### src/rtl/load_store_unit_pkg.sv
// Shared definitions for the load/store unit: funct3 access-size codes
// and the encoding of the transaction state machine.
package load_store_unit_pkg;

  localparam logic [2:0] LSU_B  = 3'b000;
  localparam logic [2:0] LSU_H  = 3'b001;
  localparam logic [2:0] LSU_W  = 3'b010;
  localparam logic [2:0] LSU_BU = 3'b100;
  localparam logic [2:0] LSU_HU = 3'b101;

  typedef enum logic [1:0] {
    S_IDLE = 2'd0,
    S_REQ  = 2'd1,
    S_RESP = 2'd2
  } lsu_state_e;

endpackage

### src/rtl/lsu_align.sv
// Combinational alignment helper: store lane replication and byte strobes,
// load byte/halfword extraction with sign or zero extension, and the
// misaligned/illegal request check.
module lsu_align
  import load_store_unit_pkg::*;
(
  input  logic [2:0]  i_funct3,
  input  logic [1:0]  i_off,
  input  logic        i_isWrite,
  input  logic [31:0] i_storeData,
  input  logic [31:0] i_rdata,
  output logic [31:0] o_wdata,
  output logic [3:0]  o_wstrb,
  output logic [31:0] o_loadData,
  output logic        o_fault
);

  logic [7:0]  w_byte;
  logic [15:0] w_half;

  assign w_byte = i_rdata[{i_off, 3'b000} +: 8];
  assign w_half = i_off[1] ? i_rdata[31:16] : i_rdata[15:0];

  // Replicate store data across every lane it could land in and enable only the addressed bytes.
  always_comb begin
    o_wdata = 32'h0;
    o_wstrb = 4'b0000;
    case (i_funct3)
      LSU_B: begin
        o_wdata = {4{i_storeData[7:0]}};
        o_wstrb = 4'b0001 << i_off;
      end
      LSU_H: begin
        o_wdata = {2{i_storeData[15:0]}};
        o_wstrb = 4'b0011 << i_off;
      end
      LSU_W: begin
        o_wdata = i_storeData;
        o_wstrb = 4'b1111;
      end
      default: begin
        o_wdata = 32'h0;
        o_wstrb = 4'b0000;
      end
    endcase
  end

  // Pick the addressed byte or halfword out of the read word and extend it to 32 bits.
  always_comb begin
    o_loadData = 32'h0;
    case (i_funct3)
      LSU_B:   o_loadData = {{24{w_byte[7]}}, w_byte};
      LSU_BU:  o_loadData = {24'h0, w_byte};
      LSU_H:   o_loadData = {{16{w_half[15]}}, w_half};
      LSU_HU:  o_loadData = {16'h0, w_half};
      LSU_W:   o_loadData = i_rdata;
      default: o_loadData = 32'h0;
    endcase
  end

  // Reject unknown sizes, unsigned sizes on stores, and accesses not aligned to their size.
  always_comb begin
    o_fault = 1'b1;
    case (i_funct3)
      LSU_B:   o_fault = 1'b0;
      LSU_H:   o_fault = i_off[0];
      LSU_W:   o_fault = (i_off != 2'b00);
      LSU_BU:  o_fault = i_isWrite;
      LSU_HU:  o_fault = i_isWrite | i_off[0];
      default: o_fault = 1'b1;
    endcase
  end

endmodule

### src/rtl/load_store_unit.sv
// Memory-access stage: accepts one load or store from the pipeline, runs it
// over a req/ack data bus with a watchdog, and reports completion with a
// single lsuDone pulse carrying the load result and any fault flag.
module load_store_unit
  import load_store_unit_pkg::*;
#(
  parameter int TIMEOUT_CYCLES = 256,
  parameter int CNT_WIDTH      = 9
) (
  input  logic        clk,
  input  logic        rst,
  input  logic        lsuValid,
  input  logic        lsuRead,
  input  logic        lsuWrite,
  input  logic [2:0]  lsuFunct3,
  input  logic [31:0] lsuAddr,
  input  logic [31:0] lsuStoreData,
  output logic        lsuReady,
  output logic        lsuDone,
  output logic [31:0] lsuLoadData,
  output logic        lsuMisaligned,
  output logic        lsuBusErr,
  output logic        memReq,
  output logic        memWe,
  output logic [31:0] memAddr,
  output logic [31:0] memWdata,
  output logic [3:0]  memWstrb,
  input  logic        memAck,
  input  logic [31:0] memRdata
);

  localparam logic [CNT_WIDTH-1:0] LP_LAST = CNT_WIDTH'(TIMEOUT_CYCLES - 1);

  lsu_state_e r_state;
  lsu_state_e w_nextState;

  logic [31:0]          r_addr;
  logic [2:0]           r_funct3;
  logic                 r_we;
  logic [31:0]          r_wdata;
  logic [3:0]           r_wstrb;
  logic [CNT_WIDTH-1:0] r_cnt;
  logic [31:0]          r_loadData;
  logic                 r_misaligned;
  logic                 r_busErr;

  logic                 w_idle;
  logic                 w_accept;
  logic                 w_fault;
  logic                 w_timeout;
  logic [2:0]           w_alignFunct3;
  logic [1:0]           w_alignOff;
  logic [31:0]          w_wdata;
  logic [3:0]           w_wstrb;
  logic [31:0]          w_loadData;
  logic                 w_alignFault;

  assign w_idle    = (r_state == S_IDLE);
  assign w_accept  = w_idle & lsuValid & (lsuRead | lsuWrite);
  assign w_fault   = (lsuRead & lsuWrite) | w_alignFault;
  assign w_timeout = (r_cnt == LP_LAST);

  // The aligner sees the incoming request while idle and the latched one while waiting for data.
  assign w_alignFunct3 = w_idle ? lsuFunct3    : r_funct3;
  assign w_alignOff    = w_idle ? lsuAddr[1:0] : r_addr[1:0];

  lsu_align u_align (
    .i_funct3    (w_alignFunct3),
    .i_off       (w_alignOff),
    .i_isWrite   (lsuWrite),
    .i_storeData (lsuStoreData),
    .i_rdata     (memRdata),
    .o_wdata     (w_wdata),
    .o_wstrb     (w_wstrb),
    .o_loadData  (w_loadData),
    .o_fault     (w_alignFault)
  );

  assign lsuReady      = w_idle;
  assign lsuDone       = (r_state == S_RESP);
  assign lsuLoadData   = lsuDone ? r_loadData : 32'h0;
  assign lsuMisaligned = lsuDone & r_misaligned;
  assign lsuBusErr     = lsuDone & r_busErr;
  assign memReq        = (r_state == S_REQ);
  assign memWe         = memReq & r_we;
  assign memAddr       = {r_addr[31:2], 2'b00};
  assign memWdata      = r_wdata;
  assign memWstrb      = r_wstrb;

  // State register; reset abandons any bus access in flight.
  always_ff @(posedge clk) begin
    if (rst) r_state <= S_IDLE;
    else     r_state <= w_nextState;
  end

  // Faults skip the bus entirely; an ack in the last watchdog cycle still counts as success.
  always_comb begin
    w_nextState = r_state;
    case (r_state)
      S_IDLE: begin
        if (w_accept) w_nextState = w_fault ? S_RESP : S_REQ;
      end
      S_REQ: begin
        if (memAck || w_timeout) w_nextState = S_RESP;
      end
      S_RESP:  w_nextState = S_IDLE;
      default: w_nextState = S_IDLE;
    endcase
  end

  // Request latching, watchdog counting and capture of the completion result.
  always_ff @(posedge clk) begin
    if (rst) begin
      r_addr       <= 32'h0;
      r_funct3     <= 3'b000;
      r_we         <= 1'b0;
      r_wdata      <= 32'h0;
      r_wstrb      <= 4'b0000;
      r_cnt        <= '0;
      r_loadData   <= 32'h0;
      r_misaligned <= 1'b0;
      r_busErr     <= 1'b0;
    end else begin
      case (r_state)
        S_IDLE: begin
          if (w_accept) begin
            r_addr       <= lsuAddr;
            r_funct3     <= lsuFunct3;
            r_we         <= lsuWrite & ~w_fault;
            r_wdata      <= (lsuWrite & ~w_fault) ? w_wdata : 32'h0;
            r_wstrb      <= (lsuWrite & ~w_fault) ? w_wstrb : 4'b0000;
            r_cnt        <= '0;
            r_loadData   <= 32'h0;
            r_misaligned <= w_fault;
            r_busErr     <= 1'b0;
          end
        end
        S_REQ: begin
          r_cnt <= r_cnt + CNT_WIDTH'(1);
          if (memAck) begin
            r_loadData <= r_we ? 32'h0 : w_loadData;
          end else if (w_timeout) begin
            r_busErr <= 1'b1;
          end
        end
        S_RESP: begin
          r_cnt        <= '0;
          r_misaligned <= 1'b0;
          r_busErr     <= 1'b0;
        end
        default: r_cnt <= '0;
      endcase
    end
  end

endmodule

### config.mk
export PLATFORM = asap7
export DESIGN_NAME = load_store_unit
export DESIGN_NICKNAME = d
export VERILOG_FILES = /design/src/rtl/load_store_unit_pkg.sv /design/src/rtl/lsu_align.sv /design/src/rtl/load_store_unit.sv
export SDC_FILE = /design/constraint.sdc
export NUM_CORES = 1
export LEC_CHECK = 0
export ABC_AREA = 1
export BUFFER_PORTS_ARGS = -buffer_cell BUFx2_ASAP7_75t_R
export CAP_MARGIN = 20
export CORE_MARGIN = 1
export CORE_UTILIZATION = 33
export CORNER = WC
export DETAILED_ROUTE_END_ITERATION = 16
export PLACE_DENSITY = 0.63
export SLEW_MARGIN = 20
export SYNTH_ARGS = -nofsm -noshare
export SYNTH_HDL_FRONTEND = slang
export SYNTH_SLANG_ARGS = --single-unit
### constraint.sdc
# times in ps, capacitances in fF
create_clock -name clk -period 830 [get_ports clk]
set_input_delay 0 -clock clk [delete_from_list [all_inputs] [get_ports clk]]
set_output_delay 0 -clock clk [all_outputs]
set_load 1 [all_outputs]
==> impl_metrics.ini, run 1 <==
[clock_tree]
cts_tree = done
numCtsBuffers = 17
cts_max_level = 4
clk_pin_slew_ps = 22
cts.sink_count = 117
clockBufferDepth = 2
clkLatencyLatePin_ps = 125
cts.root.buffer_cell = BUFx4

[finish]
antenna_cells = 0
finalNetCount = 1515
final-instance-count-excl-fill = 1555
postLayoutCoreUtil = 0.472
syn_to_final_growth_pct = 40.9
drive_gt1_frac = 0.493
design_area_sq_um = 152

[placement]
dpl_cell_area_sq_um = 121
portBuffers = 208
dpl.hpwl_microns = 1960
detailedPlace.worstSlack_ps = 154
post-place-cells = 1175
gp_congestion = 0.553

[outcome]
outcome = finished clean

[yosys]
netlist_instances = 916
yosysUniqueCellTypes = 31
synth_area_sq_um = 108
synth_area_leader_cell = DFFHQNx1
ys_ff_latch = 117
syn_avg_cell_area_sq_um = 0.118
synth_seq_area_share = 0.317
yosys-top-cells-area = DFFHQNx1, NAND3x1, NAND2x1
netlist.area_leader.share = 0.317
yosysWarnings = 1

[sta]
finalSetupTns_ps = 0
final.period_utilization = 0.869
hold_viol_final = 0
worstMarginPinSlew_ps = 233
fin_ws_ps = 109
rsz0062_at_grt = false
maxSlewHeadroom = 0.273
drv_slew = 0
period_needed_ps = 721
hold_slack_ps = 3.17
setup_viol = 0
max_freq_mhz = 1390
fin_worst_skew_ps = 8.45

[floorplan]
ios = 211
dieWidth_microns = 20.1
start_util = 0.335
dieArea_sq_um = 403
core_region_area_sq_um = 321
std_cell_rows = 66
die_y_microns = 20.1

[grt]
grt_pass1_wl_microns = 4570
grt.total_usage = 0.0883
grt_pass1_vias = 8867
grt.overflow.total = 0
grt_max_degree = 43

[power_and_ir_drop]
cellLeakagePower_nw = 1950
power.density_mw_per_mm2 = 3020
p_int_mw = 0.301
p_sw_mw = 0.155
power_frac_comb = 0.349
p_clk_frac = 0.329
p_total_mw = 0.458
ir_drop_mv = 1.43
p_sw_frac = 0.338
seq_power_share = 0.322

[detailed_routing]
vias_per_cell = 6.39
avgRoutedWirePerCell_microns = 1.99
vias = 9940
drt_first_pass_iters = 4
wl_microns = 3100
drc = 0
antenna_left = 0
first_iter_violations = 131

[critical_path]
worst_ep_arrival_time_ps = 838
endpoint_kind = register
cp.required_ps = 947
crit_path_max_fanout = 36
slowest_delay_ps = 154
critPathSlowestCell = DFFHQNx1
crit_type = register to register
crit_chain = NAND2x2 -> INVx4 -> AOI21x1 -> NAND3x1 -> OAI21x1 -> NOR3x1 -> BUFx5 -> NAND3x1 -> BUFx2 -> AOI21x1 -> BUFx2
cp-start-kind = register

[hold_path]
hold_path_class = input port to register

[run]
cap_violations = 0
flip-flops by register name, indices dropped and copies added (netlist names), 2 cells and up:
signal,cells
memWdata,32
memWstrb,4
r_addr,32
r_cnt,9
r_funct3,3
r_loadData,32
r_state,2
path summary, 6_finish.rpt:
path                    start  cells past startpoint  slack, ps             to
setup / recovery   r_state[1]                     11        109    memWdata[5]
hold / removal    memRdata[3]                      6          3  r_loadData[3]
setup reg to reg   r_state[1]                     11        109    memWdata[5]
hold reg to reg      r_cnt[3]                      1         95       r_cnt[3]
cells in the mapped netlist:
| cell type | number |
|---|---|
| INVx1 | 135 |
| DFFHQNx1 | 117 |
| NAND2x1 | 117 |
| BUFx2 | 90 |
| AOI21x1 | 82 |
| OA21x2 | 67 |
| NAND3x1 | 66 |
| AND3x1 | 58 |
| NOR2x1 | 52 |
| OAI21x1 | 40 |
| AO21x1 | 32 |
| AO22x1 | 11 |
| BUFx3 | 8 |
| OA211x2 | 8 |
| AND2x2 | 7 |
| OAI22x1 | 5 |
| INVx2 | 3 |
| OR3x1 | 3 |
| BUFx4f | 2 |
| BUFx6f | 2 |
| AND4x1 | 1 |
| AO32x1 | 1 |
| AOI211x1 | 1 |
| AOI221x1 | 1 |
| AOI22x1 | 1 |
| INVx4 | 1 |
| NAND2x2 | 1 |
| NOR3x1 | 1 |
| OA22x2 | 1 |
| OR2x2 | 1 |
| TIELOx1 | 1 |
power groups by stage:
stage                     logic [mW]  clock network, mW  registers [mW]
after floorplan                0.114                  0           0.150
after global placement         0.131                  0           0.152
after detailed placement       0.133                  0           0.152
after CTS                      0.150              0.153           0.148
after global routing           0.167              0.157           0.148
final                          0.160              0.151           0.148
kinds of logic (layout without fill, tap and decap cells):
logic type | after synthesis | after routing | synth area share
AO/OA/AOI/OAI | 250 | 250 | 0.258
buffers and inverters | 241 | 747 | 0.130
flip-flops | 117 | 117 | 0.317
other | 1 | 2 | 0.000406
AND/OR/NAND/NOR | 307 | 307 | 0.295
area by class of cell:
| cell class | instances | area, sq um |
|---|---|---|
| fill | 1556 | 170 |
| multi-input combinational | 557 | 59.6 |
| timing repair buffer | 576 | 42.6 |
| sequential | 117 | 34.1 |
| inverter | 139 | 6.25 |
| clock buffer | 23 | 4.48 |
| tap | 132 | 3.85 |
| clock inverter | 9 | 0.773 |
| tie | 2 | 0.0875 |
metal layers:
layer  global-route usage  routed length, microns
M2                  0.201                    1150
M7                      0                       0
M3                  0.166                    1470
M5                 0.0330                     155
M4                 0.0327                     322
M6                      0                       0
layout by cell type, fill, tap and decap left out:
master | synthesis | layout
BUFx6f | 2 | 2
OA21x2 | 67 | 67
AO32x1 | 1 | 1
INVx5 | 0 | 4
INVx3 | 0 | 5
BUFx4 | 0 | 1
INVx4 | 1 | 2
AND4x1 | 1 | 1
OR2x2 | 1 | 1
DFFHQNx2 | 0 | 1
OAI21x1 | 40 | 40
NOR2x1 | 52 | 52
INVx1 | 135 | 131
BUFx24 | 0 | 1
OR3x1 | 3 | 3
AOI221x1 | 1 | 1
NAND2x1 | 117 | 117
AO21x1 | 32 | 32
BUFx8 | 0 | 1
BUFx2 | 90 | 566
OA22x2 | 1 | 1
DFFHQNx1 | 117 | 116
INVx2 | 3 | 6
BUFx10 | 0 | 18
OAI22x1 | 5 | 5
BUFx4f | 2 | 5
TIELOx1 | 1 | 2
AND2x2 | 7 | 7
AND3x1 | 58 | 58
NOR3x1 | 1 | 1
BUFx3 | 8 | 1
AOI22x1 | 1 | 1
OA211x2 | 8 | 8
NAND3x1 | 66 | 66
NAND2x2 | 1 | 1
BUFx5 | 0 | 4
AO22x1 | 11 | 11
AOI211x1 | 1 | 1
AOI21x1 | 82 | 82
worst max-delay path: cells and delay by family, from the launching register on:
kind	cells	cell delay, ps
AND/OR/NAND/NOR	4	205
buffers and inverters	4	203
flip-flops	1	154
AO/OA/AOI/OAI	3	131
timing repair:
action	4_1_cts	5_1_grt
setup buffers	0	0
hold buffers	243	105
hold endpoints to repair	111	66
Note: power is estimated with default switching activity, not from simulation.
==> run 2: changes to the inputs <==
ABC_AREA = not set   (was 1)
==> run 2 against run 1 <==
  * First-iteration DRC count rose by 76%
  * Sequential share of layout area grew 1.9 points
  * Die area fell by 2.6%
  * Final cell count fell by 8.7%
  * Clock power is 14% higher
  * Combinational power rose by 15%
  * Clock-buffer cell count up 2
  * Sequential power hardly changed
  * Critical endpoint is now r_loadData[10]
==> impl_metrics.ini, run 2 <==
[sta]
setup_viol = 0
max_freq_mhz = 1300
fin_worst_skew_ps = 7.68
drv_slew = 0
hold_slack_ps = 6.10
finalSetupTns_ps = 0
final.period_utilization = 0.926
rsz0062_at_grt = false
period_needed_ps = 769
fin_ws_ps = 61.3
maxSlewHeadroom = 0.265
hold_viol_final = 0
worstMarginPinSlew_ps = 235

[yosys]
netlist.area_leader.share = 0.326
ys_ff_latch = 117
netlist_instances = 880
yosys-top-cells-area = DFFHQNx1, BUFx2, OA211x2
synth_area_sq_um = 105
yosysMostFrequentCell = BUFx2
synth_area_leader_cell = DFFHQNx1
yosysWarnings = 1
yosysUniqueCellTypes = 37
synth_common_cells = BUFx2, INVx1, DFFHQNx1
synth_seq_area_share = 0.326
syn_avg_cell_area_sq_um = 0.119
synthFlopType = DFFHQNx1
async_flop_share = 0

[critical_path]
crit_type = register to register
cp-start-kind = register
cp.required_ps = 946
crit_path_max_fanout = 55
worst_ep_arrival_time_ps = 885
reg2reg_slack_ps = 61
endpoint_kind = register

[clock_tree]
post_cts_resized = 0
numCtsBuffers = 17
clk_pin_slew_ps = 22
cts_max_level = 4
clockBufferDepth = 2
cts_setup_buffers = 0
cts_tree = done
cts.root.buffer_cell = BUFx4
clkLatencyLatePin_ps = 124
cts.sink_count = 117

[detailed_routing]
drt_first_pass_iters = 4
wl_microns = 3010
vias_per_cell = 6.86
vias = 9743
antenna_left = 0
avgRoutedWirePerCell_microns = 2.12
drc = 0
first_iter_violations = 231

[grt]
grt_pass1_wl_microns = 4380
grt_pass1_vias = 8753
grt_max_degree = 69
grt.overflow.total = 0
grt.total_usage = 0.0878

[power_and_ir_drop]
seq_power_share = 0.295
cellLeakagePower_nw = 1950
p_int_mw = 0.348
power_frac_comb = 0.364
ir_drop_mv = 1.28
p_sw_mw = 0.155
p_total_mw = 0.505
p_clk_frac = 0.341
p_sw_frac = 0.307
power.density_mw_per_mm2 = 3600

[floorplan]
core_region_area_sq_um = 312
std_cell_rows = 65
ios = 211
dieArea_sq_um = 392
dieWidth_microns = 19.8
start_util = 0.335
die_y_microns = 19.8

[outcome]
outcome = finished clean

[placement]
portBuffers = 208
gp_congestion = 0.567
detailedPlace.worstSlack_ps = 108
dpl_cell_area_sq_um = 109
dpl.hpwl_microns = 1910
post-place-cells = 1044

[run]
cap_violations = 0

[finish]
postLayoutCoreUtil = 0.449
final_cell_mix = BUFx2, INVx1, DFFHQNx1, OA211x2, AND3x1
final_common_cell = BUFx2
fill_cells = 1520
drive_gt1_frac = 0.595
design_area_sq_um = 140
antenna_cells = 0
final-instance-count-excl-fill = 1420
finalNetCount = 1382
syn_to_final_growth_pct = 34.0

[hold_path]
hold_path_class = input port to register
[run 2: path summary, 6_finish.rpt]
kind          startpoint        endpoint  depth (start not counted)
max reg2reg   r_state[1]  r_loadData[10]                          9
min reg2reg  memWstrb[0]     memWstrb[0]                          2
min           lsuAddr[0]       r_addr[0]                          5
max           r_state[1]  r_loadData[10]                          9
[run 2: cell families after synthesis]
logic type | after synthesis | share of synthesized area
flip-flops | 117 | 0.326
AO/OA/AOI/OAI | 288 | 0.329
AND/OR/NAND/NOR | 170 | 0.146
buffers and inverters | 304 | 0.198
other | 1 | 0.000418
[run 2: what timing repair did]
item / in CTS / in global routing
endpoints found under the hold margin: 110 / 78
setup endpoints to repair: 0 / 0
hold buffers: 219 / 123
[run 2: worst max-delay path: stages, from the launching register on]
cell and delay (ps):
DFFHQNx1 107, NAND2x2 93, INVx4 92, AND2x2 70, OR2x2 84, OAI21x1 46
BUFx3 103, OAI21x1 37, OA211x2 63, BUFx2 32
[run 2: power by group through the flow]
stage	combinational (mW)	sequential (mW)	clock [mW]
finish	0.184	0.149	0.172
global route	0.192	0.149	0.179
CTS	0.172	0.149	0.174
detailed placement	0.151	0.153	0
global placement	0.151	0.153	0
floorplan	0.142	0.153	0
[run 2: area by class of cell]
| cell class | instances | area (sq um) | area share |
|---|---|---|---|
| clock buffer | 25 | 5.48 | 0.0391 |
| clock inverter | 7 | 0.569 | 0.00406 |
| inverter | 122 | 5.41 | 0.0386 |
| multi-input combinational | 458 | 49.7 | 0.355 |
| sequential | 117 | 34.1 | 0.244 |
| tap | 130 | 3.79 | 0.0271 |
| tie | 2 | 0.0875 | 0.000625 |
| timing repair buffer | 559 | 40.9 | 0.292 |
[run 2: metal layers]
metal | wire, microns | part of all wire | global-route usage
M7 | 0 | 0 | 0
M6 | 0 | 0 | 0
M5 | 93 | 0.031 | 0.0223
M4 | 379 | 0.13 | 0.0439
M3 | 1450 | 0.48 | 0.172
M2 | 1090 | 0.36 | 0.190
==> run 3: changes to the inputs <==
clock period = 780 ps   (was 830 ps; I/O delays follow)
==> run 3 against run 2 <==
  * Clock-buffer cell count fell by 3
  * Register-to-register slack better by 58 ps
  * Die area is the same
  * Clock skew is 0.096 ps lower
  * Final cell count shrank 2.7%
  * Combinational power increased by 5%
  * Worst hold slack lost 2.7 ps
  * First-iteration DRC count is 46% higher
  * Fmax increased by 16%
  * Total power rose by 6.3%
  * Wire length down 1.5%
  * Critical endpoint is now r_loadData[8]
  * Highest routed layer unchanged
==> impl_metrics.ini, run 3 (synthesis results as in run 2) <==
[outcome]
outcome = finished clean

[critical_path]
startpoint = r_state[1]
cpLargestDelayFamily = buffers and inverters
cp.required_ps = 896
r2r_start = r_state[1]
path_buf_inv = 5
crit_path_max_fanout = 31
crit_chain = NAND2x2 -> INVx4 -> AND2x2 -> OR2x2 -> OAI21x1 -> BUFx4f -> BUFx4f -> BUFx5 -> OAI21x1 -> OA211x2 -> BUFx2
slowest_delay_ps = 107
reg2reg_depth = 11
reg2reg_slack_ps = 119
crit_type = register to register
critPathSlowestCell = DFFHQNx1
worst_ep_arrival_time_ps = 777
cp-start-kind = register
timing.rr.end = r_loadData[8]
endpoint_kind = register

[clock_tree]
cts_max_level = 4
post_cts_resized = 0
clkLatencyLatePin_ps = 122
cts_tree = done
clk_pin_slew_ps = 22
cts.root.buffer_cell = BUFx4
cts.sink_count = 117
cts_setup_buffers = 0
numCtsBuffers = 17
ctsHoldBuffers = 217
clockBufferDepth = 2

[sta]
rsz0062_at_grt = false
final.period_utilization = 0.847
drv_slew = 0
fin_worst_skew_ps = 7.58
finalSetupTns_ps = 0
max_freq_mhz = 1510
worstMarginPinSlew_ps = 232
period_needed_ps = 661
hold_viol_final = 0
setup_viol = 0
maxSlewHeadroom = 0.276

[placement]
dpl_cell_area_sq_um = 109
dpl.hpwl_microns = 1950
gp_congestion = 0.564
portBuffers = 208

[detailed_routing]
vias_per_cell = 7.01
avgRoutedWirePerCell_microns = 2.15
drt_first_pass_iters = 5
antenna_left = 0
wl_microns = 2970
drc = 0
first_iter_violations = 338
vias = 9694

[run]
cap_violations = 0

[power_and_ir_drop]
cellLeakagePower_nw = 1890
power.density_mw_per_mm2 = 3910
ir_drop_mv = 1.47

[floorplan]
core_region_area_sq_um = 312
std_cell_rows = 65
dieWidth_microns = 19.8
ios = 211
die_y_microns = 19.8
start_util = 0.335
dieArea_sq_um = 392

[finish]
design_area_sq_um = 137
antenna_cells = 0
finalNetCount = 1344
final_common_cell = BUFx2
postLayoutCoreUtil = 0.441
fill_cells = 1528
final_cell_mix = BUFx2, INVx1, DFFHQNx1, OA211x2, AND3x1
drive_gt1_frac = 0.582
syn_to_final_growth_pct = 31.4

[hold_path]
hold_path_class = input port to register
hold_depth = 5
hold_end = memWdata[7]
min_from = lsuStoreData[7]

[grt]
grt_pass1_wl_microns = 4430
grt_pass1_vias = 8650
grt_max_degree = 71
grt.total_usage = 0.0883
grt.overflow.total = 0
[run 3: metal layers]
layer / global-route usage / wire length [microns]
M3: 0.165 / 1390
M7: 0 / 0
M2: 0.210 / 1090
M5: 0.0200 / 97
M4: 0.0356 / 389
M6: 0 / 0
[run 3: worst min-delay path, delay by kind of cell]
family	cells	cell delay (ps)
AOI/OAI and AO/OA	1	34
buffers and inverters	4	112
[run 3: through the flow]
stage	total power, mW	hold slack, ps	setup WS, ps	instances
final	0.537	3.43	119	1382
after CTS	0.531	-35.2	115	1298
after detailed placement	0.324	49.5	123	1049
after global placement	0.324	49.1	130	1049
after global routing	0.553	0.0459	95.3	1382
after floorplan	0.314	19.2	278	881
[run 3: how the worst max path moves through the flow]
| stage | end | slack [ps] | cells past startpoint |
|---|---|---|---|
| after floorplan | memWdata[24] | 278 | 10 |
| after global placement | r_loadData[10] | 130 | 8 |
| after detailed placement | r_loadData[9] | 123 | 8 |
| after CTS | r_loadData[12] | 115 | 8 |
| after global routing | r_loadData[11] | 95 | 9 |
| final | r_loadData[8] | 119 | 11 |
[run 3: layout make-up]
cell class	instances	area, sq um	area share
multi-input combinational	458	49.7	0.362
timing repair buffer	521	38.1	0.278
tap	130	3.79	0.0276
tie	2	0.0875	0.000637
clock inverter	10	0.933	0.00679
sequential	117	34.1	0.248
clock buffer	22	5.19	0.0378
inverter	122	5.41	0.0394
[run 3: where the power goes]
group	internal, mW	leakage [nW]	switching [mW]
clock	0.117	126	0.0678
combinational	0.0943	1460	0.0969
sequential	0.154	304	0.00398
total	0.366	1890	0.169
